--- src/rtl/pcpu_pkg.sv ---
// Shared definitions for param_cpu: opcodes, instruction field positions, FSM states.
// Also holds the branch-target helper used by the core.
package pcpu_pkg;

  localparam int OPC_LSB = 24;
  localparam int RD_LSB  = 16;
  localparam int RS1_LSB = 8;
  localparam int RS2_LSB = 0;
  localparam int FIELD_W = 8;

  localparam logic [7:0] OP_LOADI = 8'd0;
  localparam logic [7:0] OP_MOV   = 8'd1;
  localparam logic [7:0] OP_ADD   = 8'd2;
  localparam logic [7:0] OP_SUB   = 8'd3;
  localparam logic [7:0] OP_AND   = 8'd4;
  localparam logic [7:0] OP_OR    = 8'd5;
  localparam logic [7:0] OP_J     = 8'd6;
  localparam logic [7:0] OP_BEQ   = 8'd7;
  localparam logic [7:0] OP_LWD   = 8'd8;
  localparam logic [7:0] OP_LWI   = 8'd9;
  localparam logic [7:0] OP_SWD   = 8'd10;
  localparam logic [7:0] OP_SWI   = 8'd11;
  localparam logic [7:0] OP_BNE   = 8'd12;
  localparam logic [7:0] OP_SLL   = 8'd13;
  localparam logic [7:0] OP_SRL   = 8'd14;
  localparam logic [7:0] OP_SRA   = 8'd15;
  localparam logic [7:0] OP_ROR   = 8'd16;

  typedef enum logic {
    S_EXEC = 1'b0,
    S_MEM  = 1'b1
  } state_t;

  // Offset counts words relative to the following instruction.
  function automatic logic [31:0] branch_target(input logic [31:0] pc, input logic [7:0] off);
    return pc + 32'd4 + {{22{off[7]}}, off, 2'b00};
  endfunction

endpackage

--- src/rtl/param_reg_file.sv ---
// Register file: two asynchronous read ports, one write port on posedge clk.
// Asynchronous active-high rst clears every register; no hardwired zero register.
module param_reg_file
  import pcpu_pkg::*;
#(
  parameter int DATA_W     = 8,
  parameter int REG_ADDR_W = 3
) (
  input  logic                  clk,
  input  logic                  rst,
  input  logic                  we,
  input  logic [REG_ADDR_W-1:0] waddr,
  input  logic [DATA_W-1:0]     wdata,
  input  logic [REG_ADDR_W-1:0] raddr1,
  input  logic [REG_ADDR_W-1:0] raddr2,
  output logic [DATA_W-1:0]     rdata1,
  output logic [DATA_W-1:0]     rdata2
);

  logic [DATA_W-1:0] regs [2**REG_ADDR_W];

  always_ff @(posedge clk or posedge rst) begin
    if (rst) begin
      for (int i = 0; i < 2**REG_ADDR_W; i++) regs[i] <= '0;
    end else if (we) begin
      regs[waddr] <= wdata;
    end
  end

  assign rdata1 = regs[raddr1];
  assign rdata2 = regs[raddr2];

endmodule

--- src/rtl/param_cpu.sv ---
// Single-cycle core with a stalling data-memory port: ALU/branch ops retire in 1 cycle, memory ops in 2 + busy cycles.
// MEM_BUSYWAIT holds the core in S_MEM with the request stable; PCPU_SHIFT_EN adds sll/srl/sra/ror.
module param_cpu
  import pcpu_pkg::*;
#(
  parameter int DATA_W     = 8,
  parameter int REG_ADDR_W = 3,
  parameter int ADDR_W     = 8
) (
  input  logic              CLK,
  input  logic              RESET,
  input  logic [31:0]       INSTRUCTION,
  output logic [31:0]       PC,
  output logic              STALL,
  output logic              MEM_READ,
  output logic              MEM_WRITE,
  output logic [ADDR_W-1:0] MEM_ADDRESS,
  output logic [DATA_W-1:0] MEM_WRITEDATA,
  input  logic [DATA_W-1:0] MEM_READDATA,
  input  logic              MEM_BUSYWAIT
);

  state_t                state, state_nxt;
  logic [31:0]           pc_nxt, pc_plus4;
  logic                  mem_read_nxt, mem_write_nxt;
  logic [ADDR_W-1:0]     addr_nxt;
  logic [DATA_W-1:0]     wdata_nxt;
  logic [REG_ADDR_W-1:0] mem_rd, mem_rd_nxt;

  logic [7:0]            opcode, off, imm, shamt;
  logic [REG_ADDR_W-1:0] rd, rs1, rs2;
  logic [DATA_W-1:0]     rs1_val, rs2_val, imm_sext, imm_zext;
  logic                  rf_we;
  logic [REG_ADDR_W-1:0] rf_waddr;
  logic [DATA_W-1:0]     rf_wdata;
  logic                  unused_bits;

  assign opcode   = INSTRUCTION[OPC_LSB +: FIELD_W];
  assign off      = INSTRUCTION[RD_LSB +: FIELD_W];
  assign imm      = INSTRUCTION[RS2_LSB +: FIELD_W];
  assign rd       = INSTRUCTION[RD_LSB +: REG_ADDR_W];
  assign rs1      = INSTRUCTION[RS1_LSB +: REG_ADDR_W];
  assign rs2      = INSTRUCTION[RS2_LSB +: REG_ADDR_W];
  assign imm_sext = DATA_W'($signed(imm));
  assign imm_zext = DATA_W'(imm);
  assign shamt    = 8'(32'(imm) % DATA_W);
  assign pc_plus4 = PC + 32'd4;
  assign STALL    = (state == S_MEM);
  assign unused_bits = ^INSTRUCTION[RS1_LSB +: FIELD_W];

  param_reg_file #(.DATA_W(DATA_W), .REG_ADDR_W(REG_ADDR_W)) u_rf (
    .clk    (CLK),
    .rst    (RESET),
    .we     (rf_we),
    .waddr  (rf_waddr),
    .wdata  (rf_wdata),
    .raddr1 (rs1),
    .raddr2 (rs2),
    .rdata1 (rs1_val),
    .rdata2 (rs2_val)
  );

  always_comb begin
    state_nxt     = state;
    pc_nxt        = PC;
    mem_read_nxt  = MEM_READ;
    mem_write_nxt = MEM_WRITE;
    addr_nxt      = MEM_ADDRESS;
    wdata_nxt     = MEM_WRITEDATA;
    mem_rd_nxt    = mem_rd;
    rf_we         = 1'b0;
    rf_waddr      = rd;
    rf_wdata      = '0;
    unique case (state)
      S_EXEC: begin
        pc_nxt = pc_plus4;
        case (opcode)
          OP_LOADI: begin rf_we = 1'b1; rf_wdata = imm_sext; end
          OP_MOV:   begin rf_we = 1'b1; rf_wdata = rs2_val; end
          OP_ADD:   begin rf_we = 1'b1; rf_wdata = rs1_val + rs2_val; end
          OP_SUB:   begin rf_we = 1'b1; rf_wdata = rs1_val + ~rs2_val + DATA_W'(1); end
          OP_AND:   begin rf_we = 1'b1; rf_wdata = rs1_val & rs2_val; end
          OP_OR:    begin rf_we = 1'b1; rf_wdata = rs1_val | rs2_val; end
          OP_J:     pc_nxt = branch_target(PC, off);
          OP_BEQ:   if (rs1_val == rs2_val) pc_nxt = branch_target(PC, off);
          OP_BNE:   if (rs1_val != rs2_val) pc_nxt = branch_target(PC, off);
          OP_LWD, OP_LWI: begin
            pc_nxt       = PC;
            state_nxt    = S_MEM;
            mem_read_nxt = 1'b1;
            mem_rd_nxt   = rd;
            addr_nxt     = (opcode == OP_LWD) ? rs2_val[ADDR_W-1:0] : imm_zext[ADDR_W-1:0];
          end
          OP_SWD, OP_SWI: begin
            pc_nxt        = PC;
            state_nxt     = S_MEM;
            mem_write_nxt = 1'b1;
            wdata_nxt     = rs1_val;
            addr_nxt      = (opcode == OP_SWD) ? rs2_val[ADDR_W-1:0] : imm_zext[ADDR_W-1:0];
          end
`ifdef PCPU_SHIFT_EN
          OP_SLL: begin rf_we = 1'b1; rf_wdata = rs1_val << shamt; end
          OP_SRL: begin rf_we = 1'b1; rf_wdata = rs1_val >> shamt; end
          OP_SRA: begin rf_we = 1'b1; rf_wdata = DATA_W'($signed(rs1_val) >>> shamt); end
          // A zero rotate works out because a shift by DATA_W yields zero.
          OP_ROR: begin
            rf_we    = 1'b1;
            rf_wdata = (rs1_val >> shamt) | (rs1_val << (DATA_W - int'(shamt)));
          end
`endif
          default: ;
        endcase
      end
      S_MEM: begin
        if (!MEM_BUSYWAIT) begin
          rf_we         = MEM_READ;
          rf_waddr      = mem_rd;
          rf_wdata      = MEM_READDATA;
          pc_nxt        = pc_plus4;
          state_nxt     = S_EXEC;
          mem_read_nxt  = 1'b0;
          mem_write_nxt = 1'b0;
          addr_nxt      = '0;
          wdata_nxt     = '0;
        end
      end
      default: ;
    endcase
  end

  always_ff @(posedge CLK or posedge RESET) begin
    if (RESET) begin
      state         <= S_EXEC;
      PC            <= '0;
      MEM_READ      <= 1'b0;
      MEM_WRITE     <= 1'b0;
      MEM_ADDRESS   <= '0;
      MEM_WRITEDATA <= '0;
      mem_rd        <= '0;
    end else begin
      state         <= state_nxt;
      PC            <= pc_nxt;
      MEM_READ      <= mem_read_nxt;
      MEM_WRITE     <= mem_write_nxt;
      MEM_ADDRESS   <= addr_nxt;
      MEM_WRITEDATA <= wdata_nxt;
      mem_rd        <= mem_rd_nxt;
    end
  end

endmodule

--- config.mk ---
export PLATFORM = asap7
export DESIGN_NAME = param_cpu
export DESIGN_NICKNAME = d
export VERILOG_FILES = /design/src/rtl/pcpu_pkg.sv /design/src/rtl/param_reg_file.sv /design/src/rtl/param_cpu.sv
export SDC_FILE = /design/constraint.sdc
export NUM_CORES = 1
export LEC_CHECK = 0
export BUFFER_PORTS_ARGS = -buffer_cell BUFx2_ASAP7_75t_R
export CORE_ASPECT_RATIO = 1.4
export CORE_MARGIN = 1.5
export CORE_UTILIZATION = 30
export CORNER = BC
export DETAILED_ROUTE_END_ITERATION = 8
export PLACE_DENSITY_LB_ADDON = 0.2
export SKIP_LAST_GASP = 1
export SLEW_MARGIN = 0
export SYNTH_ARGS = -nofsm -noshare
export SYNTH_HDL_FRONTEND = slang
export SYNTH_SLANG_ARGS = --single-unit
--- constraint.sdc ---
# times in ps, capacitances in fF
create_clock -name CLK -period 650 [get_ports CLK]
set_clock_uncertainty 5 [all_clocks]
set_input_delay 0 -clock CLK [delete_from_list [all_inputs] [get_ports CLK]]
set_output_delay 0 -clock CLK [all_outputs]
set_load 5 [all_outputs]
==> flow_summary.json, run 1 <==
{
  "run_status": "complete, no violations",
  "dp.cells": 1623,
  "layout_common_cells": "177 x NAND2x1, 157 x BUFx2, 129 x INVx1",
  "drive_gt1_frac": 0.384,
  "finalPower_mw": 1.66,
  "dieWidth_um": 22.6,
  "synth_top_area_cell": "DFFASRHQNx1",
  "whs_path_depth": 6,
  "period_share": 0.730,
  "drt_pass1_iterations": 4,
  "drt_drc_violations_left": 0,
  "r2r-start": "PC[2]$_DFFE_PP0P_",
  "rrSetupSlack_ps": 175,
  "start_util": 0.303,
  "ff2ff_path_depth": 13,
  "final-hold-violation-count": 0,
  "yosys.area_share.simple": 0.273,
  "cts.path.max_buffers": 2,
  "whs_endpoint": "PC[30]$_DFFE_PP0P_",
  "seq_area_frac_synth": 0.272,
  "synth_comb_area_leader": "simple AND/OR/NAND/NOR gates",
  "power.leakage_nw": 112,
  "final_common_cell": "NAND2x1",
  "power.density_mw_per_mm2": 8960,
  "synth_top_area_frac": 0.272,
  "worstPathCellList": "OR5x1 > BUFx3 > OR4x1 > BUFx3 > OA31x2 > OR5x1 > OA21x2 > OR3x1 > AO21x1 > AND2x2 > OR5x1 > OA211x2 > AO221x1",
  "required_ps": 698,
  "power.share.switching": 0.383,
  "grt_max_degree": 60,
  "pin_count": 94,
  "hold_start": "MEM_BUSYWAIT",
  "async_flop_share": 1.00,
  "ys_ff_latch": 116,
  "port_buffers": 86,
  "numCtsBuffers": 17,
  "die_area_um2": 688,
  "num_vias": 12800,
  "fp.dieH_um": 30.4,
  "detail-route-antenna-nets": 0,
  "cp_common_cell": "OR5x1",
  "grt_pass1_vias": 11400,
  "maxCapViolCount": 0,
  "htreeDepth": 4,
  "worstPathMaxFanout": 14,
  "p_clk_frac": 0.265,
  "synth_fa_ha_area_frac": 0.0215,
  "dpl.hpwl_mm": 3.23,
  "ys_top_cells_by_area": "DFFASRHQNx1 27%, NAND2x1 9.6%, OA21x2 7.3%, XNOR2x2 6.2%, OA211x2 5.9%",
  "drt_iter0_drc": 234,
  "internal_power_mw": 1.02,
  "relSlewSlack": 0.251,
  "reg2reg_to": "PC[28]$_DFFE_PP0P_",
  "hold_path.class": "in2reg",
  "wl_per_cell_um": 2.60,
  "slew_violations": 0,
  "synth_cell_types": 42,
  "grt_pass1_wl_mm": 6.61,
  "synthFlopType": "DFFASRHQNx1",
  "gp_congestion": 0.569,
  "wirelength_mm": 4.49,
  "setup_violations": 0,
  "max-vdd-ir-drop_v": 0.00286,
  "syn_to_final_growth_pct": 14.4,
  "fin_crit_ps": 475,
  "setup-tns-final_ps": 0,
  "max_freq_mhz": 2110,
  "critPathBufInv": 2,
  "grt_usage": 0.0772,
  "comb_power_share": 0.482,
  "postCtsSetupRepairBufs": 0,
  "net-switching-power_uw": 634,
  "rsz0062_at_grt": "no",
  "slowest_stage": "OR4x1",
  "criticalPathCategory": "reg2reg",
  "max_stage_delay_ps": 63,
  "post_cts_resized": 0,
  "synth_xor_area_frac": 0.0787,
  "pwr-share-seq": 0.252,
  "syn-instance-count": 1303,
  "worstSetupEndpointType": "flop",
  "overflow": 0,
  "clkLatencyLatePin_ps": 62,
  "fillCellCount": 2618,
  "startpoint_type": "flop",
  "synth_warnings": 1,
  "syn_avg_cell_area_um2": 0.124,
  "clkTransAtPathRegs_ps": 10,
  "core-area_um2": 533,
  "stdcell_count": 1723,
  "antenna_cells": 0,
  "num_rows": 101,
  "tritoncts": "built",
  "vias_per_cell": 7.42,
  "crit_arrival_ps": 523,
  "cts_sinks": 116,
  "tightestPinTransition_ps": 240,
  "netlist_area_um2": 161,
  "nets": 1561,
  "cts_root_buf": "BUFx8",
  "synth_compound_area_frac": 0.272,
  "crit_family": "simple AND/OR/NAND/NOR gates",
  "holdBufCountCts": 70
}
-- sequential cells by signal (all words and copies together), names as in the netlist --
register	flops
PC	30
u_rf.regs	64
MEM_WRITE	1
mem_rd	3
MEM_WRITEDATA	8
MEM_ADDRESS	8
STALL	1
MEM_READ	1
-- cell type report --
class,count,area (µm²),share of cell area
clock buffers,24,6.66,0.0361
well taps,202,5.89,0.0319
tie cells,118,5.16,0.0279
inverters,130,5.72,0.0309
clock inverters,6,0.481,0.00260
flip-flops and latches,116,44.0,0.238
multi-input cells,957,104,0.564
repair buffers,170,12.7,0.0685
-- cell families (layout without fill, tap and decap cells) --
| group | count (synthesis) | after routing |
|---|---|---|
| xor+xnor | 79 | 79 |
| compound gates | 379 | 379 |
| simple gates | 477 | 477 |
| flops | 116 | 116 |
| other cells | 2 | 118 |
| buf+inv | 228 | 330 |
| fa+ha+maj | 22 | 22 |
-- worst max-delay path by stage --
stage / startpoint / endpoint / cells past startpoint
CTS: PC[2]$_DFFE_PP0P_ / PC[28]$_DFFE_PP0P_ / 13
finish: PC[2]$_DFFE_PP0P_ / PC[28]$_DFFE_PP0P_ / 13
detailed placement: INSTRUCTION[0] / PC[20]$_DFFE_PP0P_ / 14
global placement: INSTRUCTION[0] / PC[20]$_DFFE_PP0P_ / 14
floorplan: INSTRUCTION[0] / u_rf.regs[23]$_DFFE_PP0P_ / 21
global route: PC[2]$_DFFE_PP0P_ / PC[28]$_DFFE_PP0P_ / 13
-- worst register-to-register path: stages, from the launching register on --
cell,delay [ps]
DFFASRHQNx1,61
OR5x1,38
BUFx3,24
OR4x1,68
BUFx3,45
OA31x2,23
OR5x1,32
OA21x2,19
OR3x1,26
AO21x1,21
AND2x2,17
OR5x1,38
OA211x2,32
AO221x1,22
-- metrics by stage --
stage / utilization / hold WS, ps / worst slack (ps) / cell area [µm²]
after floorplan: - / -0.116 / 217 / 167
after global routing: 0.346 / 2.59 / 164 / 185
after CTS: 0.346 / 0.122 / 181 / 185
final: 0.346 / 2.70 / 175 / 185
after global placement: 0.324 / 19.2 / 161 / 172
after detailed placement: 0.324 / 18.8 / 161 / 172
-- synth_stat cells, drive strengths merged (4+ instances only) --
| cell type | instances |
|---|---|
| OAI21 | 30 |
| AND3 | 40 |
| AO211 | 4 |
| AND5 | 5 |
| OA31 | 6 |
| AO22 | 17 |
| NOR3 | 12 |
| NAND3 | 4 |
| OR4 | 27 |
| NOR2 | 33 |
| OA211 | 81 |
| MAJ | 14 |
| OR2 | 23 |
| FA | 8 |
| OR5 | 11 |
| OA21 | 116 |
| BUF | 98 |
| OR3 | 73 |
| AO221 | 13 |
| XNOR2 | 65 |
| OAI22 | 4 |
| NAND2 | 177 |
| DFFASRHQN | 116 |
| INV | 130 |
| AND4 | 18 |
| AO21 | 50 |
| AOI22 | 5 |
| AO32 | 10 |
| XOR2 | 14 |
| AOI21 | 29 |
| AOI211 | 4 |
| AND2 | 54 |
-- per-layer routing --
layer / routed length (µm) / vias to the layer above / track usage
M7: 0 / - / 0
M2: 1700 / 7385 / 0.163
M5: 92 / 0 / 0.0176
M3: 2450 / 514 / 0.175
M4: 245 / 74 / 0.0152
M6: 0 / 0 / 0
M1: - / 4809 / -
-- power groups by stage --
stage                     sequential, mW  combinational [mW]  clock (mW)
after global placement             0.422               0.785           0
after detailed placement           0.422               0.787           0
after floorplan                    0.383               0.726           0
after global routing               0.423               0.832       0.456
after CTS                          0.418               0.801       0.447
final                              0.418               0.798       0.439
Note: power is estimated with default switching activity, not from simulation.
==> run 2: changes to the inputs <==
==> constraint.sdc (replaced) <==
# times in ps, capacitances in fF
create_clock -name CLK -period 410 [get_ports CLK]
set_clock_uncertainty 5 [all_clocks]
set_input_delay 0 -clock CLK [delete_from_list [all_inputs] [get_ports CLK]]
set_output_delay 0 -clock CLK [all_outputs]
set_load 5 [all_outputs]
==> run 2 against run 1 <==
The flow now finishes with violations (max-slew violations, negative setup slack). Clock power rose by 48%. Highest routed layer unchanged. Sequential power increased by 44%. Non-clock buffer count grew 94. Combinational power is 78% higher. Cell area is 5.3% higher.
==> flow_summary.json, run 2 (synthesized netlist as in run 1, its figures left out) <==
{
  "r2r-start": "u_rf.regs[0]$_DFFE_PP0P_",
  "drive_gt1_frac": 0.429,
  "relSlewSlack": -0.0202,
  "run_status": "finished with violations",
  "num_rows": 101,
  "final_core_util": 0.365,
  "cts_sinks": 116,
  "multi_input_area_um2": 105,
  "detail-route-antenna-nets": 0,
  "layout_common_cells": "176 x NAND2x1, 168 x BUFx2, 125 x INVx1",
  "grt_pass1_wl_mm": 6.84,
  "grt_max_degree": 95,
  "hold_path.class": "in2reg",
  "period_share": 1.04,
  "antenna_cells": 0,
  "rsz0062_at_grt": "yes",
  "fp.dieH_um": 30.4,
  "ff2ff_path_depth": 19,
  "regArea_um2": 44.0,
  "layout_setup_ws_ps": -14.4,
  "fillCellCount": 2714,
  "violations": "max-slew violations, negative setup slack",
  "start_util": 0.303,
  "nets": 1655,
  "core-area_um2": 533,
  "gp_congestion": 0.576,
  "largestRegisters": "u_rf.regs (64), PC (30)",
  "tightestPinTransition_ps": 326,
  "clkLatencyLatePin_ps": 66,
  "finalPower_mw": 2.68,
  "grt_usage": 0.0795,
  "numCtsBuffers": 17,
  "tritoncts": "built",
  "grt_pass1_vias": 12000,
  "max_freq_mhz": 2360,
  "reg2reg_to": "u_rf.regs[55]$_DFFE_PP0P_",
  "htreeDepth": 4,
  "drt_pass1_iterations": 4,
  "num_vias": 13300,
  "pin_count": 94,
  "drt_iter0_drc": 214,
  "whs_path_depth": 6,
  "max-vdd-ir-drop_v": 0.00467,
  "startpoint_type": "flop",
  "largest_register_ffs": 64,
  "dpl.hpwl_mm": 3.49,
  "criticalPathCategory": "reg2reg",
  "port_buffers": 86,
  "cts.path.max_buffers": 2,
  "crit_arrival_ps": 461,
  "dieWidth_um": 22.6,
  "cts_root_buf": "BUFx8",
  "required_ps": 447,
  "hold_start": "MEM_BUSYWAIT",
  "overflow": 0,
  "clkTransAtPathRegs_ps": 12,
  "setup_violations": 8,
  "rrSetupSlack_ps": -14,
  "whs_endpoint": "MEM_ADDRESS[2]$_DFFE_PP0P_",
  "syn_to_final_growth_pct": 20.4,
  "power.leakage_nw": 121,
  "power.density_mw_per_mm2": 13800,
  "largest_register": "u_rf.regs",
  "final-hold-violation-count": 0,
  "drt_drc_violations_left": 0,
  "wirelength_mm": 4.57,
  "vias_per_cell": 7.32,
  "worstPathMaxFanout": 8,
  "fin_crit_ps": 424,
  "maxCapViolCount": 0,
  "wl_per_cell_um": 2.51,
  "die_area_um2": 688,
  "worstSetupEndpointType": "flop",
  "slew_violations": 9,
  "final_common_cell": "NAND2x1"
}
-- run 2: cell count changes in the layout (fill, tap and decap cells not counted), sizes merged --
cell     before  now
CKINVDC       0    2
INV         136  141
BUF         194  283
-- run 2: worst max-delay path, cell delays in order (launching register included) --
cell         delay [ps]
DFFASRHQNx1          49
NAND2x1               8
OA211x2              27
OR3x1                21
AND2x2               18
INVx2                 7
NAND2x2               7
FAx1                 22
FAx1                 21
MAJx2                25
INVx2                 6
MAJx2                18
FAx1                 18
MAJx2                25
XNOR2x2              20
AO32x1               19
AOI22x1               8
OA211x2              42
AND5x2               23
AOI21x1               8
-- run 2: area by class of cell --
cell class / count / area share
multi-input combinational: 957 / 0.540
sequential: 116 / 0.226
timing repair buffer: 264 / 0.111
tap: 202 / 0.0303
inverter: 130 / 0.0297
clock buffer: 19 / 0.0280
tie: 118 / 0.0265
clock inverter: 13 / 0.00832
-- run 2: stage by stage --
step / worst slack (ps) / hold WS, ps / instances / TNS, ps / cell area, µm²
floorplan: -14.2 / -0.116 / 1419 / -83.5 / 167
global placement: -21.8 / 9.78 / 1698 / -132 / 180
detailed placement: -24.3 / 9.94 / 1698 / -167 / 180
CTS: -16.5 / 0.0362 / 1813 / -119 / 194
global route: -23.6 / 1.23 / 1819 / -174 / 194
finish: -14.4 / 1.40 / 1819 / -95.3 / 194
-- run 2: timing repair --
action	CTS	global route
pin swaps	19	10
endpoints found under the setup margin	21	26
endpoints found under the hold margin	164	2
resized for setup	1	8
hold buffers	79	1
setup buffers	4	5
-- run 2: how the worst max path moves through the flow --
stage | startpoint | to | slack [ps] | cells after the start
floorplan | u_rf.regs[48]$_DFFE_PP0P_ | u_rf.regs[7]$_DFFE_PP0P_ | -14 | 19
global route | u_rf.regs[0]$_DFFE_PP0P_ | u_rf.regs[31]$_DFFE_PP0P_ | -24 | 19
detailed placement | u_rf.regs[48]$_DFFE_PP0P_ | u_rf.regs[55]$_DFFE_PP0P_ | -24 | 18
finish | u_rf.regs[0]$_DFFE_PP0P_ | u_rf.regs[55]$_DFFE_PP0P_ | -14 | 19
CTS | u_rf.regs[48]$_DFFE_PP0P_ | u_rf.regs[55]$_DFFE_PP0P_ | -16 | 19
global placement | u_rf.regs[16]$_DFFE_PP0P_ | u_rf.regs[55]$_DFFE_PP0P_ | -22 | 18
-- run 2: metal layers --
metal	track usage	vias to the layer above	wire length [µm]
M7	0	-	0
M6	0	0	0
M4	0.0171	76	260
M1	-	4998	-
M5	0.0182	0	117
M2	0.161	7619	1640
M3	0.185	631	2550
-- run 2: power by group --
group	internal, mW	leakage [nW]	switching, mW
combinational	0.703	101	0.720
clock	0.402	6.38	0.248
sequential	0.520	14.1	0.0823
==> run 3: changes to the inputs <==
--- a/config.mk
+++ b/config.mk
@@ -10,8 +10,9 @@
 export CORE_MARGIN = 1.5
 export CORE_UTILIZATION = 30
 export CORNER = BC
+export CTS_BUF_LIST = BUFx16f_ASAP7_75t_R
 export DETAILED_ROUTE_END_ITERATION = 8
-export PLACE_DENSITY_LB_ADDON = 0.2
+export PLACE_DENSITY = 0.48
 export SKIP_LAST_GASP = 1
 export SLEW_MARGIN = 0
 export SYNTH_ARGS = -nofsm -noshare
==> run 3 against run 2 <==
Register-to-register slack gained 5 ps. Via count shrank 1.3%. First-iteration DRC count grew 40%. Non-clock buffer count shrank 38. Clock power grew 2%. Cell count shrank 2.1%. The run ends with negative setup slack unresolved. Die area is the same. Global-route usage is essentially flat. Cell area shrank 1.1%. Maximum frequency grew 1.1%. Critical path depth shrank 1.
==> flow_summary.json, run 3 (synthesized netlist as in run 1, its figures left out) <==
{
  "pwr-share-seq": 0.224,
  "grt_max_degree": 48,
  "power.share.switching": 0.396,
  "pin_count": 94,
  "wl_m2_mm": 1.67,
  "layout_common_cells": "176 x NAND2x1, 133 x BUFx2, 126 x INVx1",
  "worstPathMaxFanout": 8,
  "required_ps": 434,
  "max_freq_mhz": 2380,
  "dpl.hpwl_mm": 3.51,
  "worstSetupEndpointType": "flop",
  "wl_per_cell_um": 2.58,
  "wl_m3_mm": 2.59,
  "port_buffers": 86,
  "critPathBufInv": 1,
  "clkLatencyLatePin_ps": 52,
  "relSlewSlack": 0.484,
  "fin_crit_ps": 420,
  "syn_to_final_growth_pct": 19.1,
  "criticalPathCategory": "reg2reg",
  "grt_pass1_vias": 11800,
  "routed-wl-m4_um": 232,
  "power.density_mw_per_mm2": 13900,
  "num_vias": 13200,
  "tritoncts": "built",
  "max_stage_delay_ps": 49,
  "crit_arrival_ps": 444,
  "grt_usage": 0.0795,
  "place_area_um2": 180,
  "numCtsBuffers": 17,
  "detail-route-antenna-nets": 0,
  "dp_worst_setup_slack_ps": -21.4,
  "run_status": "finished with violations",
  "max-vdd-ir-drop_v": 0.00548,
  "die_area_um2": 688,
  "drt_iter0_drc": 300,
  "htreeDepth": 4,
  "final_common_cell": "NAND2x1",
  "p_clk_frac": 0.248,
  "net-switching-power_mw": 1.06,
  "core-area_um2": 533,
  "drt_pass1_iterations": 4,
  "grt_pass1_wl_mm": 6.80,
  "maxCapViolCount": 0,
  "worstPathCellList": "NAND2x1 > OA211x2 > OR3x1 > AND2x4 > NAND2x2 > FAx1 > FAx1 > MAJx2 > INVx2 > MAJx2 > FAx1 > MAJx2 > XNOR2x2 > AO32x1 > AOI22x1 > OA211x2 > AND5x2 > AOI21x1",
  "drive_gt1_frac": 0.412,
  "setup_violations": 16,
  "clkTransAtPathRegs_ps": 10,
  "start_util": 0.303,
  "slowest_stage": "DFFASRHQNx1",
  "final-hold-violation-count": 0,
  "power.leakage_nw": 119,
  "internal_power_mw": 1.62,
  "rsz0062_at_grt": "yes",
  "layout_setup_ws_ps": -9.78,
  "cts_sinks": 116,
  "finalInstanceArea_um2": 192,
  "cts.path.max_buffers": 2,
  "drt_drc_violations_left": 0,
  "wirelength_mm": 4.59,
  "violations": "negative setup slack",
  "hold_path.class": "in2reg",
  "setup-tns-final_ps": -112,
  "fp.dieH_um": 30.4,
  "largest_register": "u_rf.regs",
  "nets": 1617,
  "num_rows": 101,
  "finalPower_mw": 2.68,
  "crit_family": "adder cells",
  "slew_violations": 0,
  "fillCellCount": 2675,
  "period_share": 1.02,
  "overflow": 0,
  "dieWidth_um": 22.6,
  "gp_congestion": 0.566,
  "cts_root_buf": "BUFx16f",
  "largestRegisters": "u_rf.regs (64), PC (30)",
  "largest_register_ffs": 64,
  "tightestPinTransition_ps": 165,
  "antenna_cells": 0,
  "startpoint_type": "flop",
  "comb_power_share": 0.529,
  "vias_per_cell": 7.38
}
run 3: power groups by stage:
stage	logic [mW]	clock network, mW	registers (mW)
2_1_floorplan	1.15	0	0.608
3_3_place_gp	1.40	0	0.608
3_5_place_dp	1.40	0	0.607
4_1_cts	1.42	0.676	0.601
5_1_grt	1.47	0.692	0.606
6_report	1.42	0.664	0.600
run 3: final cells by class:
type | instances | area (µm²) | share of cell area
tie cells | 118 | 5.16 | 0.0269
well taps | 202 | 5.89 | 0.0306
inverters | 130 | 5.76 | 0.0300
clock buffers | 17 | 5.45 | 0.0284
multi-input cells | 957 | 105 | 0.546
repair buffers | 226 | 18.4 | 0.0958
clock inverters | 15 | 2.70 | 0.0140
flip-flops and latches | 116 | 44.0 | 0.229
run 3: path summary, 6_finish.rpt:
path | cells after the start | from | endpoint | slack, ps
hold / removal | 3 | INSTRUCTION[25] | MEM_WRITE$_DFFE_PP0P_ | 4
setup / recovery | 18 | u_rf.regs[0]$_DFFE_PP0P_ | u_rf.regs[23]$_DFFE_PP0P_ | -10
hold reg to reg | 1 | MEM_READ$_DFFE_PP0P_ | MEM_READ$_DFFE_PP0P_ | 34
setup reg to reg | 18 | u_rf.regs[0]$_DFFE_PP0P_ | u_rf.regs[23]$_DFFE_PP0P_ | -10
max in group asynchronous | 8 | RESET | u_rf.regs[23]$_DFFE_PP0P_ | 308
min in group asynchronous | 7 | RESET | MEM_ADDRESS[7]$_DFFE_PP0P_ | 9
run 3: routing by layer:
metal  up-vias  global-route usage  part of all wire
M1        4924                   -                 -
M2        7630               0.163              0.36
M3         521               0.186              0.56
M4          75              0.0144             0.051
M5           0              0.0181             0.022
M6           0                   0                 0
M7           -                   0                 0
run 3: stage by stage:
stage               hold WS [ps]  utilization  cells
floorplan                 -0.116            -   1419
global placement            16.8        0.338   1698
detailed placement          17.3        0.338   1699
CTS                       0.0931        0.360   1780
global route                2.23        0.361   1781
finish                      4.20        0.361   1781
run 3: worst min-delay path, cell delays in order:
cell     delay (ps)
BUFx2            15
NAND2x1          42
AOI21x1          12
run 3: what timing repair did:
| item | CTS | global route |
|---|---|---|
| hold endpoints to repair | 114 | 0 |
| pin swaps | 24 | 5 |
| resized for setup | 0 | 1 |
| hold buffers | 47 | 0 |
| setup endpoints to repair | 16 | 24 |
| setup buffers | 2 | 1 |
